<file path="src/rtl/eth_tx_arbiter_serializer.sv">
// Round-robin, frame-granular arbiter of NUM_CHANNELS AXI-Stream sources onto one
// 8-bit MAC TX stream; beats are serialised LSB byte first with tkeep honoured on tlast.
module eth_tx_arbiter_serializer #(
  parameter int NUM_CHANNELS = 4,
  parameter int DATA_WIDTH   = 32,
  parameter int KEEP_WIDTH   = DATA_WIDTH / 8,
  localparam int CW = (NUM_CHANNELS > 1) ? $clog2(NUM_CHANNELS) : 1,
  localparam int IW = (KEEP_WIDTH > 1) ? $clog2(KEEP_WIDTH) : 1
) (
  input  logic                             gtx_clk,
  input  logic                             gtx_rst_n,
  input  logic [NUM_CHANNELS*DATA_WIDTH-1:0] s_axis_tdata,
  input  logic [NUM_CHANNELS*KEEP_WIDTH-1:0] s_axis_tkeep,
  input  logic [NUM_CHANNELS-1:0]          s_axis_tvalid,
  input  logic [NUM_CHANNELS-1:0]          s_axis_tlast,
  input  logic [NUM_CHANNELS-1:0]          s_axis_tuser,
  output logic [NUM_CHANNELS-1:0]          s_axis_tready,
  output logic [7:0]                       m_axis_tdata,
  output logic                             m_axis_tvalid,
  output logic                             m_axis_tlast,
  output logic                             m_axis_tuser,
  input  logic                             m_axis_tready,
  output logic [CW-1:0]                    active_channel,
  output logic                             busy,
  output logic [31:0]                      frame_count,
  output logic [31:0]                      byte_count,
  output logic [31:0]                      bad_frame_count
);

  typedef enum logic {IDLE, XFER} state_t;

  state_t                state;
  logic [CW-1:0]         ptr;
  logic [DATA_WIDTH-1:0] buf_data;
  logic [IW-1:0]         buf_b;
  logic [IW-1:0]         buf_end;
  logic                  buf_valid;
  logic                  buf_last;
  logic                  buf_user;

  logic [DATA_WIDTH-1:0] ch_data [NUM_CHANNELS];
  logic [KEEP_WIDTH-1:0] ch_keep [NUM_CHANNELS];

  for (genvar g = 0; g < NUM_CHANNELS; g++) begin : g_split
    assign ch_data[g] = s_axis_tdata[g*DATA_WIDTH +: DATA_WIDTH];
    assign ch_keep[g] = s_axis_tkeep[g*KEEP_WIDTH +: KEEP_WIDTH];
  end

  // First valid channel strictly after ptr, wrapping around.
  logic [CW-1:0] next_grant;
  logic          any_valid;
  logic [CW:0]   idx;
  always_comb begin
    next_grant = '0;
    any_valid  = 1'b0;
    idx        = '0;
    for (int i = 1; i <= NUM_CHANNELS; i++) begin
      idx = {1'b0, ptr} + (CW+1)'(i);
      if (idx >= (CW+1)'(NUM_CHANNELS)) idx = idx - (CW+1)'(NUM_CHANNELS);
      if (!any_valid && s_axis_tvalid[idx[CW-1:0]]) begin
        any_valid  = 1'b1;
        next_grant = idx[CW-1:0];
      end
    end
  end

  logic [DATA_WIDTH-1:0] sel_data;
  logic [KEEP_WIDTH-1:0] sel_keep;
  logic                  sel_valid, sel_last, sel_user;
  logic [IW-1:0]         keep_end;

  assign sel_data  = ch_data[active_channel];
  assign sel_keep  = ch_keep[active_channel];
  assign sel_valid = s_axis_tvalid[active_channel];
  assign sel_last  = s_axis_tlast[active_channel];
  assign sel_user  = s_axis_tuser[active_channel];

  always_comb begin
    keep_end = '0;
    for (int k = 0; k < KEEP_WIDTH; k++)
      if (sel_keep[k]) keep_end = IW'(k);
  end

  // Valid/ready: a transfer occurs on a rising edge where valid and ready are both
  // high; valid never waits on ready, and ready here may depend combinationally on
  // m_axis_tready so the buffer can refill in the cycle its final byte leaves.
  logic last_byte, m_hs, take_ok, accept, frame_done;
  assign last_byte  = (buf_b == buf_end);
  assign m_hs       = buf_valid && m_axis_tready;
  assign take_ok    = (state == XFER) && (!buf_valid || (m_axis_tready && last_byte && !buf_last));
  assign accept     = take_ok && sel_valid;
  assign frame_done = m_hs && last_byte && buf_last;

  assign s_axis_tready = take_ok ? (NUM_CHANNELS'(1) << active_channel) : '0;
  assign m_axis_tvalid = buf_valid;
  assign m_axis_tdata  = buf_data[{buf_b, 3'b000} +: 8];
  assign m_axis_tlast  = buf_valid && buf_last && last_byte;
  assign m_axis_tuser  = m_axis_tlast && buf_user;
  assign busy          = (state == XFER);

  always_ff @(posedge gtx_clk) begin
    if (!gtx_rst_n) begin
      state           <= IDLE;
      ptr             <= CW'(NUM_CHANNELS - 1);
      active_channel  <= '0;
      buf_data        <= '0;
      buf_b           <= '0;
      buf_end         <= '0;
      buf_valid       <= 1'b0;
      buf_last        <= 1'b0;
      buf_user        <= 1'b0;
      frame_count     <= '0;
      byte_count      <= '0;
      bad_frame_count <= '0;
    end else begin
      if (m_hs) byte_count <= byte_count + 32'd1;
      case (state)
        IDLE: begin
          if (any_valid) begin
            active_channel <= next_grant;
            ptr            <= next_grant;
            state          <= XFER;
          end
        end
        XFER: begin
          if (accept) begin
            buf_data  <= sel_data;
            buf_b     <= '0;
            buf_end   <= sel_last ? keep_end : IW'(KEEP_WIDTH - 1);
            buf_last  <= sel_last;
            buf_user  <= sel_last && (sel_user || (sel_keep == '0));
            buf_valid <= 1'b1;
          end else if (m_hs && last_byte) begin
            buf_valid <= 1'b0;
          end else if (m_hs) begin
            buf_b <= buf_b + IW'(1);
          end
          if (frame_done) begin
            state       <= IDLE;
            frame_count <= frame_count + 32'd1;
            if (buf_user) bad_frame_count <= bad_frame_count + 32'd1;
          end
        end
        default: state <= IDLE;
      endcase
    end
  end

endmodule
</file>
<file path="config.mk">
export PLATFORM = asap7
export DESIGN_NAME = eth_tx_arbiter_serializer
export DESIGN_NICKNAME = d
export VERILOG_FILES = /design/src/rtl/eth_tx_arbiter_serializer.sv
export SDC_FILE = /design/constraint.sdc
export NUM_CORES = 1
export LEC_CHECK = 0
export ABC_AREA = 1
export ABC_CLOCK_PERIOD_IN_PS = 266
export BUFFER_PORTS_ARGS = -buffer_cell BUFx3_ASAP7_75t_R
export CORE_UTILIZATION = 51
export CORNER = TC
export DETAILED_ROUTE_END_ITERATION = 12
export PLACE_DENSITY = 0.82
export SYNTH_ARGS = -nofsm -noshare
export SYNTH_HDL_FRONTEND = slang
export SYNTH_SLANG_ARGS = --single-unit
</file>
<file path="constraint.sdc">
# times in ps, capacitances in fF
create_clock -name gtx_clk -period 266 [get_ports gtx_clk]
set_input_delay 53.2 -clock gtx_clk [delete_from_list [all_inputs] [get_ports gtx_clk]]
set_output_delay 53.2 -clock gtx_clk [all_outputs]
set_load 2 [all_outputs]
</file>
# Word-level counts from Yosys, hierarchy flattened
# Index checks and enable logic that the tools add are counted.
# op_classes
n_addsub	12
muxes	45
n_shift	2
eq_ne	2
reduce_logical	30
bitwise_logic	2
order_cmp	10
# op_table
op	count
$add A32 B1 Y32 const B	3
$bmux W32 S2	1
$mux W32	2
$shiftx A32 B6 Y8	1
$mux W2	14
$mux W1	16
$ge A3 B3 Y1 const B	5
$lt A2 B3 Y1 const B	5
$bmux W1 S2	7
$logic_and A1 B1 Y1	14
$mux W4	3
$bmux W4 S2	1
$reduce_and A2 Y1	4
$sub A2 B1 Y2 const B	4
$add A2 B2 Y3 const B	2
$reduce_and A3 Y1	2
$logic_not A1 Y1	5
$logic_not A4 Y1	1
$reduce_bool A2 Y1	2
$shl A1 B2 Y4 const A	1
$add A2 B1 Y3 const B	1
$add A2 B3 Y3 const B	1
$not A2 Y3	1
$add A2 B1 Y2 const B	1
5 further kinds	6
# word_totals
input_bits	159
reg_bits	140
out_inout_bits	114
elab_cells	115

# Logic depth before layout (Yosys ltp)
# Gate-level depths: netlist of the first run.
# depth
word_depth	17
mapped_depth	11
ltp_nobuf	9

# Worst setup path before layout of the first run
# No wires, ideal clock.
# synth_path
path_kind	register to register
from	reg active_channel[1]
to	reg buf_data[10]
synth_period_minus_slack_ps	278.9
setup_time_ps	21.0
path_buffers	2
arrival_time_ps	257.9
setup_slack_ps	-12.9
required_time_ps	245.0
path_stages_with_launch	9
cell_sequence	DFFHQNx1 INVx2 NOR2x2 AO22x1 OAI21x1 BUFx3 INVx4 BUFx4f AOI21x1
# synth_via
elab_chain_cells	4
word_cells_on_any_way	8
# synth_rtl
item	line_no	text
start, declared	23	output logic [CW-1:0] active_channel,
start signal, assigned	120	active_channel <= next_grant;
$bmux W1 S2 / $not A2 Y3 (equally long branches)	74, 72	
$mux W1 (not written as such) / $bmux W32 S2 (equally long branches)	74, 72	
$logic_and A1 B1 Y1 / $mux W32 (equally long branches)	91, 72	
$reduce_and A2 Y1 (no source line) / $mux W32 (equally long branches)	--	
end signal, assigned	127	buf_data <= sel_data;
end, declared	34	logic [DATA_WIDTH-1:0] buf_data;
# Parallel ways exist; a longest one is shown, timed or not. The select of a mux whose other input is x is not followed.
# A chain may end at the register's enable or synchronous reset.

# Final worst setup path of the first run
# layout_path
from	reg buf_b[0]
to	out m_axis_tdata[1]
# layout_via
elab_chain_cells	1
# layout_rtl
item	line_no	text
start, declared	35	logic [IW-1:0] buf_b;
start signal, assigned	136	buf_b <= buf_b + IW'(1);
$shiftx A32 B6 Y8	96	assign m_axis_tdata = buf_data[{buf_b, 3'b000} +: 8];
end, declared	18	output logic [7:0] m_axis_tdata,
# No other way between the ends.

==> results.cfg, run 1 <==
[routing]
vias_per_cell = 6.95
wl_mm = 4.04
drtPass1Iterations = 4
wl_per_cell_um = 2.09
ant_nets = 0
drc = 0
first_iter_violations = 221
vias = 13400

[synth]
synthCells = 1284
netlist.area_leader.share = 0.269
syn_avg_cell_area_um2 = 0.118
yosys-top-cells-area = DFFHQNx1 (27%), NOR2x1 (11%), NAND2x1 (10%), AOI21x1 (8.3%), AO21x1 (6.3%)
ys_seq_elements = 140
yosys_warnings = 1
yosysUniqueCellTypes = 35
synthArstFlopShare = 0
yosysSeqAreaShare = 0.269
yosysTopAreaCell = DFFHQNx1
mappedNetlistArea_um2 = 152
syn_nets = 1443
synth_flop_cell = DFFHQNx1

[setup_path]
crit_fanout = 16
critPathSlowestCell = DFFHQNx1
max_stage_delay_ps = 59
critPathLaunchType = flop
cp.arrival_ps = 286
path_cells = BUFx3, BUFx6f, AO21x1, AO21x1, NAND2x1, BUFx3
crit_type = flop to output port
worst_setup_path_end_kind = output port
cp.required_ps = 213

[placed_design]
post-place-ws_ps = -9.09
gp_congestion = 0.575
hpwl_mm = 2.92
dp_cells = 1745
io_buffers = 272
placed_area_um2 = 186

[grt]
overflow = 0
grt_pass1_wl_mm = 6.15
grt_max_degree = 49
grt_usage = 0.128
grt_pass1_vias = 12800

[layout]
area_growth_pct = 39.6
multi_input_area_um2 = 101
drive_gt1_frac = 0.431
fillers = 1308
postLayoutCellArea_um2 = 212
final_nets = 1947
antenna_cells = 0
stdcell_count = 1927
fin_util = 0.723
final-seq-area_um2 = 40.9

[power]
clock_power_share = 0.358
p_int_mw = 1.47
p_leak_nw = 227
p_sw_frac = 0.297
p_comb_frac = 0.299
p_per_area_nw_per_um2 = 9840
ir_drop_mv = 4.62
power_frac_seq = 0.343
power_switching_mw = 0.620

[clocking]
htree_levels = 4
clk_pin_slew_ps = 16
clock-sinks = 140
clockBufferDepth = 2
cts_tree = done
cts_buffers = 17
clock_latency_ps = 87
cts-root-buf = BUFx4

[timing]
fin_setup_tns_ps = -2106
min_period_ps = 339
setup_viol = 108
setup_ws_ps = -73.1
min_period_over_period = 1.27
skew_ps = 5.91
slew_violations = 0
hold_viol = 0
rsz0062_at_grt = yes
relSlewSlack = 0.663
worst_pin_slew_ps = 108
max_freq_mhz = 2950

[floorplan]
die-area_um2 = 371
boundaryPins = 273
core_area_um2 = 293
dieHeight_um = 19.3
fp.dieW_um = 19.3
rows = 63
start_util = 0.518

[status]
violations = negative setup slack
status = finished, violations left

[job]
maxCapViolCount = 0

[hold_path]
hold_class = input pin to flop
==> placed cells by master (no fill, tap or decap), types with 18 or more instances in the layout <==
cell type / Yosys / routed
AO22x1: 37 / 36
BUFx6f: 4 / 53
XOR2x2: 22 / 22
DFFHQNx1: 140 / 136
NOR3x1: 24 / 24
AOI221x1: 32 / 32
INVx2: 2 / 26
OA21x2: 37 / 37
AOI21x1: 108 / 108
OAI21x1: 56 / 56
AO21x1: 109 / 109
BUFx10: 0 / 18
NAND2x1: 174 / 155
BUFx2: 48 / 66
NAND2x2: 7 / 26
INVx1: 143 / 114
AND2x2: 42 / 34
NOR2x1: 187 / 182
AND3x1: 29 / 29
BUFx3: 7 / 413
==> area by class of cell <==
type / instances / share of cell area
Sequential cell: 140 / 0.193
Timing Repair inverter: 1 / 0.000688
Multi-Input combinational cell: 930 / 0.474
Tap cell: 126 / 0.0173
Timing Repair Buffer: 550 / 0.250
Clock inverter: 8 / 0.00330
Clock buffer: 24 / 0.0266
Inverter: 148 / 0.0345
==> per-layer routing <==
metal  GRT usage  vias up  wire length, um
M1             -     5257                -
M2         0.272     7097             1350
M3         0.272      882             2070
M4        0.0485      148              490
M5        0.0294        0              122
M6             0        0                0
M7             0        -                0
==> power by group through the flow <==
stage	clock, mW	combinational (mW)	sequential (mW)
floorplan	0	0.384	0.730
global placement	0	0.502	0.737
detailed placement	0	0.506	0.737
CTS	0.745	0.588	0.716
global route	0.765	0.649	0.718
finish	0.747	0.623	0.716
==> final timing paths <==
| kind | slack (ps) | endpoint | cells after the start | start |
|---|---|---|---|---|
| max | -73 | m_axis_tdata[1] | 6 | buf_b[0] |
| min | 5 | buf_data[9] | 4 | s_axis_tdata[9] |
| max reg2reg | -30 | frame_count[8] | 11 | buf_b[1] |
| min reg2reg | 59 | buf_last | 1 | buf_last |
==> synth_stat cells (5+ instances only) <==
master / instances
OA21x2: 37
OAI21x1: 56
NOR3x1: 24
BUFx3: 7
DFFHQNx1: 140
AND4x1: 5
AO21x1: 109
AOI21x1: 108
AND2x2: 42
AND3x2: 6
OR3x1: 12
OA211x2: 5
NAND3x1: 17
XOR2x2: 22
AOI22x1: 6
AOI221x1: 32
INVx1: 143
NAND2x2: 7
BUFx2: 48
NAND2x1: 174
AO22x1: 37
NOR2x2: 6
AND3x1: 29
NOR2x1: 187
==> stage by stage <==
| stage | hold WS (ps) | power [mW] |
|---|---|---|
| 2_1_floorplan | 55.1 | 1.11 |
| 4_1_cts | 1.47 | 2.05 |
| 3_5_place_dp | 59.0 | 1.24 |
| 3_3_place_gp | 57.7 | 1.24 |
| 5_1_grt | 0.676 | 2.13 |
| 6_report | 4.85 | 2.09 |
==> critical path, delay by kind of cell (launching register included) <==
kind	cells	cell delay, ps
compound gates	2	49
buf+inv	3	72
simple gates	1	16
flops	1	59
==> cells by family after synthesis <==
family | count (synthesis) | share of synthesized area
and+or+nand+nor | 512 | 0.321
AOI/OAI and AO/OA | 392 | 0.300
buffers and inverters | 215 | 0.0836
DFF | 140 | 0.269
xor gates and xnor gates | 25 | 0.0266
==> flip-flops by register name, indices dropped and copies added, names as in the netlist <==
signal           flops
bad_frame_count     32
buf_data            32
byte_count          32
frame_count         32
active_channel       2
buf_b                2
buf_end              2
ptr                  2
buf_last             1
buf_user             1
busy                 1
m_axis_tvalid        1
==> timing repair <==
item | 4_1_cts | 5_1_grt
gates resized for setup | 86 | 86
endpoints found under the setup margin | 81 | 156
setup buffers | 25 | 56
hold endpoints to repair | 32 | 1
hold buffers | 64 | 1
pin swaps | 25 | 38
cloned | 7 | 3
No activity file was read; power rests on OpenSTA's default activity.
==> run 2: changes to the inputs <==
CORE_ASPECT_RATIO = 1.25   (was default)
==> results.cfg, run 2 (same netlist as run 1, synthesis figures left out) <==
[placed_design]
placed_area_um2 = 186
dp_cells = 1747
io_buffers = 272
hpwl_mm = 3.06
gp_congestion = 0.604

[setup_path]
critPathLaunch = buf_end[0]
crit_path_frequent_cell = BUFx6f
cp.required_ps = 213
critPathSlowestCell = DFFHQNx1
max_stage_delay_ps = 60
crit_fanout = 4
worst_setup_path_end_kind = output port
critPathLaunchType = flop
timing.rr.end = frame_count[19]
r2r_start = buf_b[0]
cp.arrival_ps = 295
crit_type = flop to output port
rrSetupSlack_ps = -37
path_cells = XNOR2x1, NAND2x2, BUFx6f, AOI21x1, BUFx3, AND2x2, BUFx6f
reg2reg_depth = 12

[routing]
wl_mm = 4.13
wl_m4_um = 463
wl_per_cell_um = 2.14
drt-m2-wl_mm = 1.27
first_iter_violations = 139
drc = 0
vias = 13200
vias_per_cell = 6.85
ant_nets = 0
wl_m3_mm = 2.27
drtPass1Iterations = 3

[hold_path]
hold_class = input pin to flop
hold_end = buf_data[21]
min_from = s_axis_tdata[53]
hold_depth = 4

[timing]
relSlewSlack = 0.608
slew_violations = 0
timing.hold.ws_ps = 3.49
setup_viol = 119
rsz0062_at_grt = yes
hold_viol = 0
setup_ws_ps = -81.8
skew_ps = 7.05
min_period_ps = 348
max_freq_mhz = 2880
min_period_over_period = 1.31
worst_pin_slew_ps = 126

[layout]
stdcell_count = 1924
final_cell_mix = BUFx3 (391), NOR2x1 (181), NAND2x1 (152)
final_nets = 1928
drive_gt1_frac = 0.426
area_growth_pct = 38.9
antenna_cells = 0
fillers = 1323
postLayoutCellArea_um2 = 211
fin_util = 0.715
final_common_cell = BUFx3

[clocking]
clockBufferDepth = 2
cts_tree = done
cts-root-buf = BUFx4
htree_levels = 4
cts_buffers = 17
clk_pin_slew_ps = 17
clock-sinks = 140
clock_latency_ps = 87

[status]
violations = negative setup slack
status = finished, violations left

[power]
p_int_mw = 1.43
clock_power_share = 0.342
ir_drop_mv = 5.34
power_frac_seq = 0.350
p_leak_nw = 225
power_switching_mw = 0.618
p_comb_frac = 0.308
p_per_area_nw_per_um2 = 9690
p_sw_frac = 0.303

[job]
maxCapViolCount = 0

[grt]
grt_use_m2 = 0.241
use_m4 = 0.0549
grt_max_degree = 40
busiest_layer = M3
overflow = 0
grt_pass1_wl_mm = 6.30
grt_pass1_vias = 12800
globalRoutem3Util = 0.302
grt_usage = 0.131

[floorplan]
dieHeight_um = 21.3
fp.dieW_um = 17.4
rows = 71
boundaryPins = 273
start_util = 0.515
core_area_um2 = 295
die-area_um2 = 371
-- run 2: cell types whose count changed in the layout (fill, tap and decap cells not counted), sizes merged --
| cell | delta |
|---|---|
| BUF | -19 |
| INV | +1 |
| NOR2 | -1 |
-- run 2: worst max-delay path by stage --
| stage | end | slack, ps |
|---|---|---|
| after floorplan | frame_count[7] | -10 |
| after global placement | buf_data[9] | 2 |
| after detailed placement | buf_data[15] | -4 |
| after CTS | s_axis_tready[0] | -84 |
| after global routing | s_axis_tready[2] | -95 |
| final | s_axis_tready[1] | -82 |
-- run 2: timing repair --
item	in CTS	in global routing
resized for setup	94	91
hold buffers	65	0
endpoints found under the hold margin	32	0
cloned	13	0
pin swaps	43	34
setup endpoints to repair	72	158
setup buffers	26	46
-- run 2: final cells by class --
class                           count  area, um2  share of cell area
Multi-Input combinational cell    929        101               0.477
Timing Repair Buffer              531       51.8               0.246
Sequential cell                   140       40.9               0.194
Inverter                          148       7.30              0.0346
Clock buffer                       24       5.15              0.0244
Tap cell                          142       4.14              0.0196
Clock inverter                      8      0.787             0.00373
Timing Repair inverter              2      0.233             0.00111
-- run 2: critical path, delay by kind of cell, from the launching register on --
| family | cells | cell delay [ps] |
|---|---|---|
| buffers and inverters | 3 | 62 |
| flip-flops | 1 | 60 |
| AO/OA/AOI/OAI | 1 | 16 |
| AND/OR/NAND/NOR | 2 | 38 |
| XOR/XNOR | 1 | 31 |
-- run 2: power groups by stage --
stage / Sequential, mW / Combinational (mW) / Clock, mW
after detailed placement: 0.739 / 0.504 / 0
after CTS: 0.716 / 0.607 / 0.701
after global routing: 0.717 / 0.653 / 0.717
after floorplan: 0.730 / 0.384 / 0
final: 0.716 / 0.629 / 0.699
after global placement: 0.739 / 0.499 / 0
-- run 2: per-layer routing --
metal,up-vias,share of wire
M7,-,0
M3,824,0.55
M4,136,0.11
M6,4,0
M2,7004,0.31
M5,4,0.030
M1,5217,-
-- run 2: metrics by stage --
stage | TNS, ps | total power [mW] | worst slack, ps
2_1_floorplan | -177 | 1.11 | -10.4
3_5_place_dp | -84.6 | 1.24 | -4.18
4_1_cts | -3181 | 2.02 | -84.1
3_3_place_gp | 0 | 1.24 | 1.73
5_1_grt | -4429 | 2.09 | -94.6
6_report | -3234 | 2.04 | -81.8
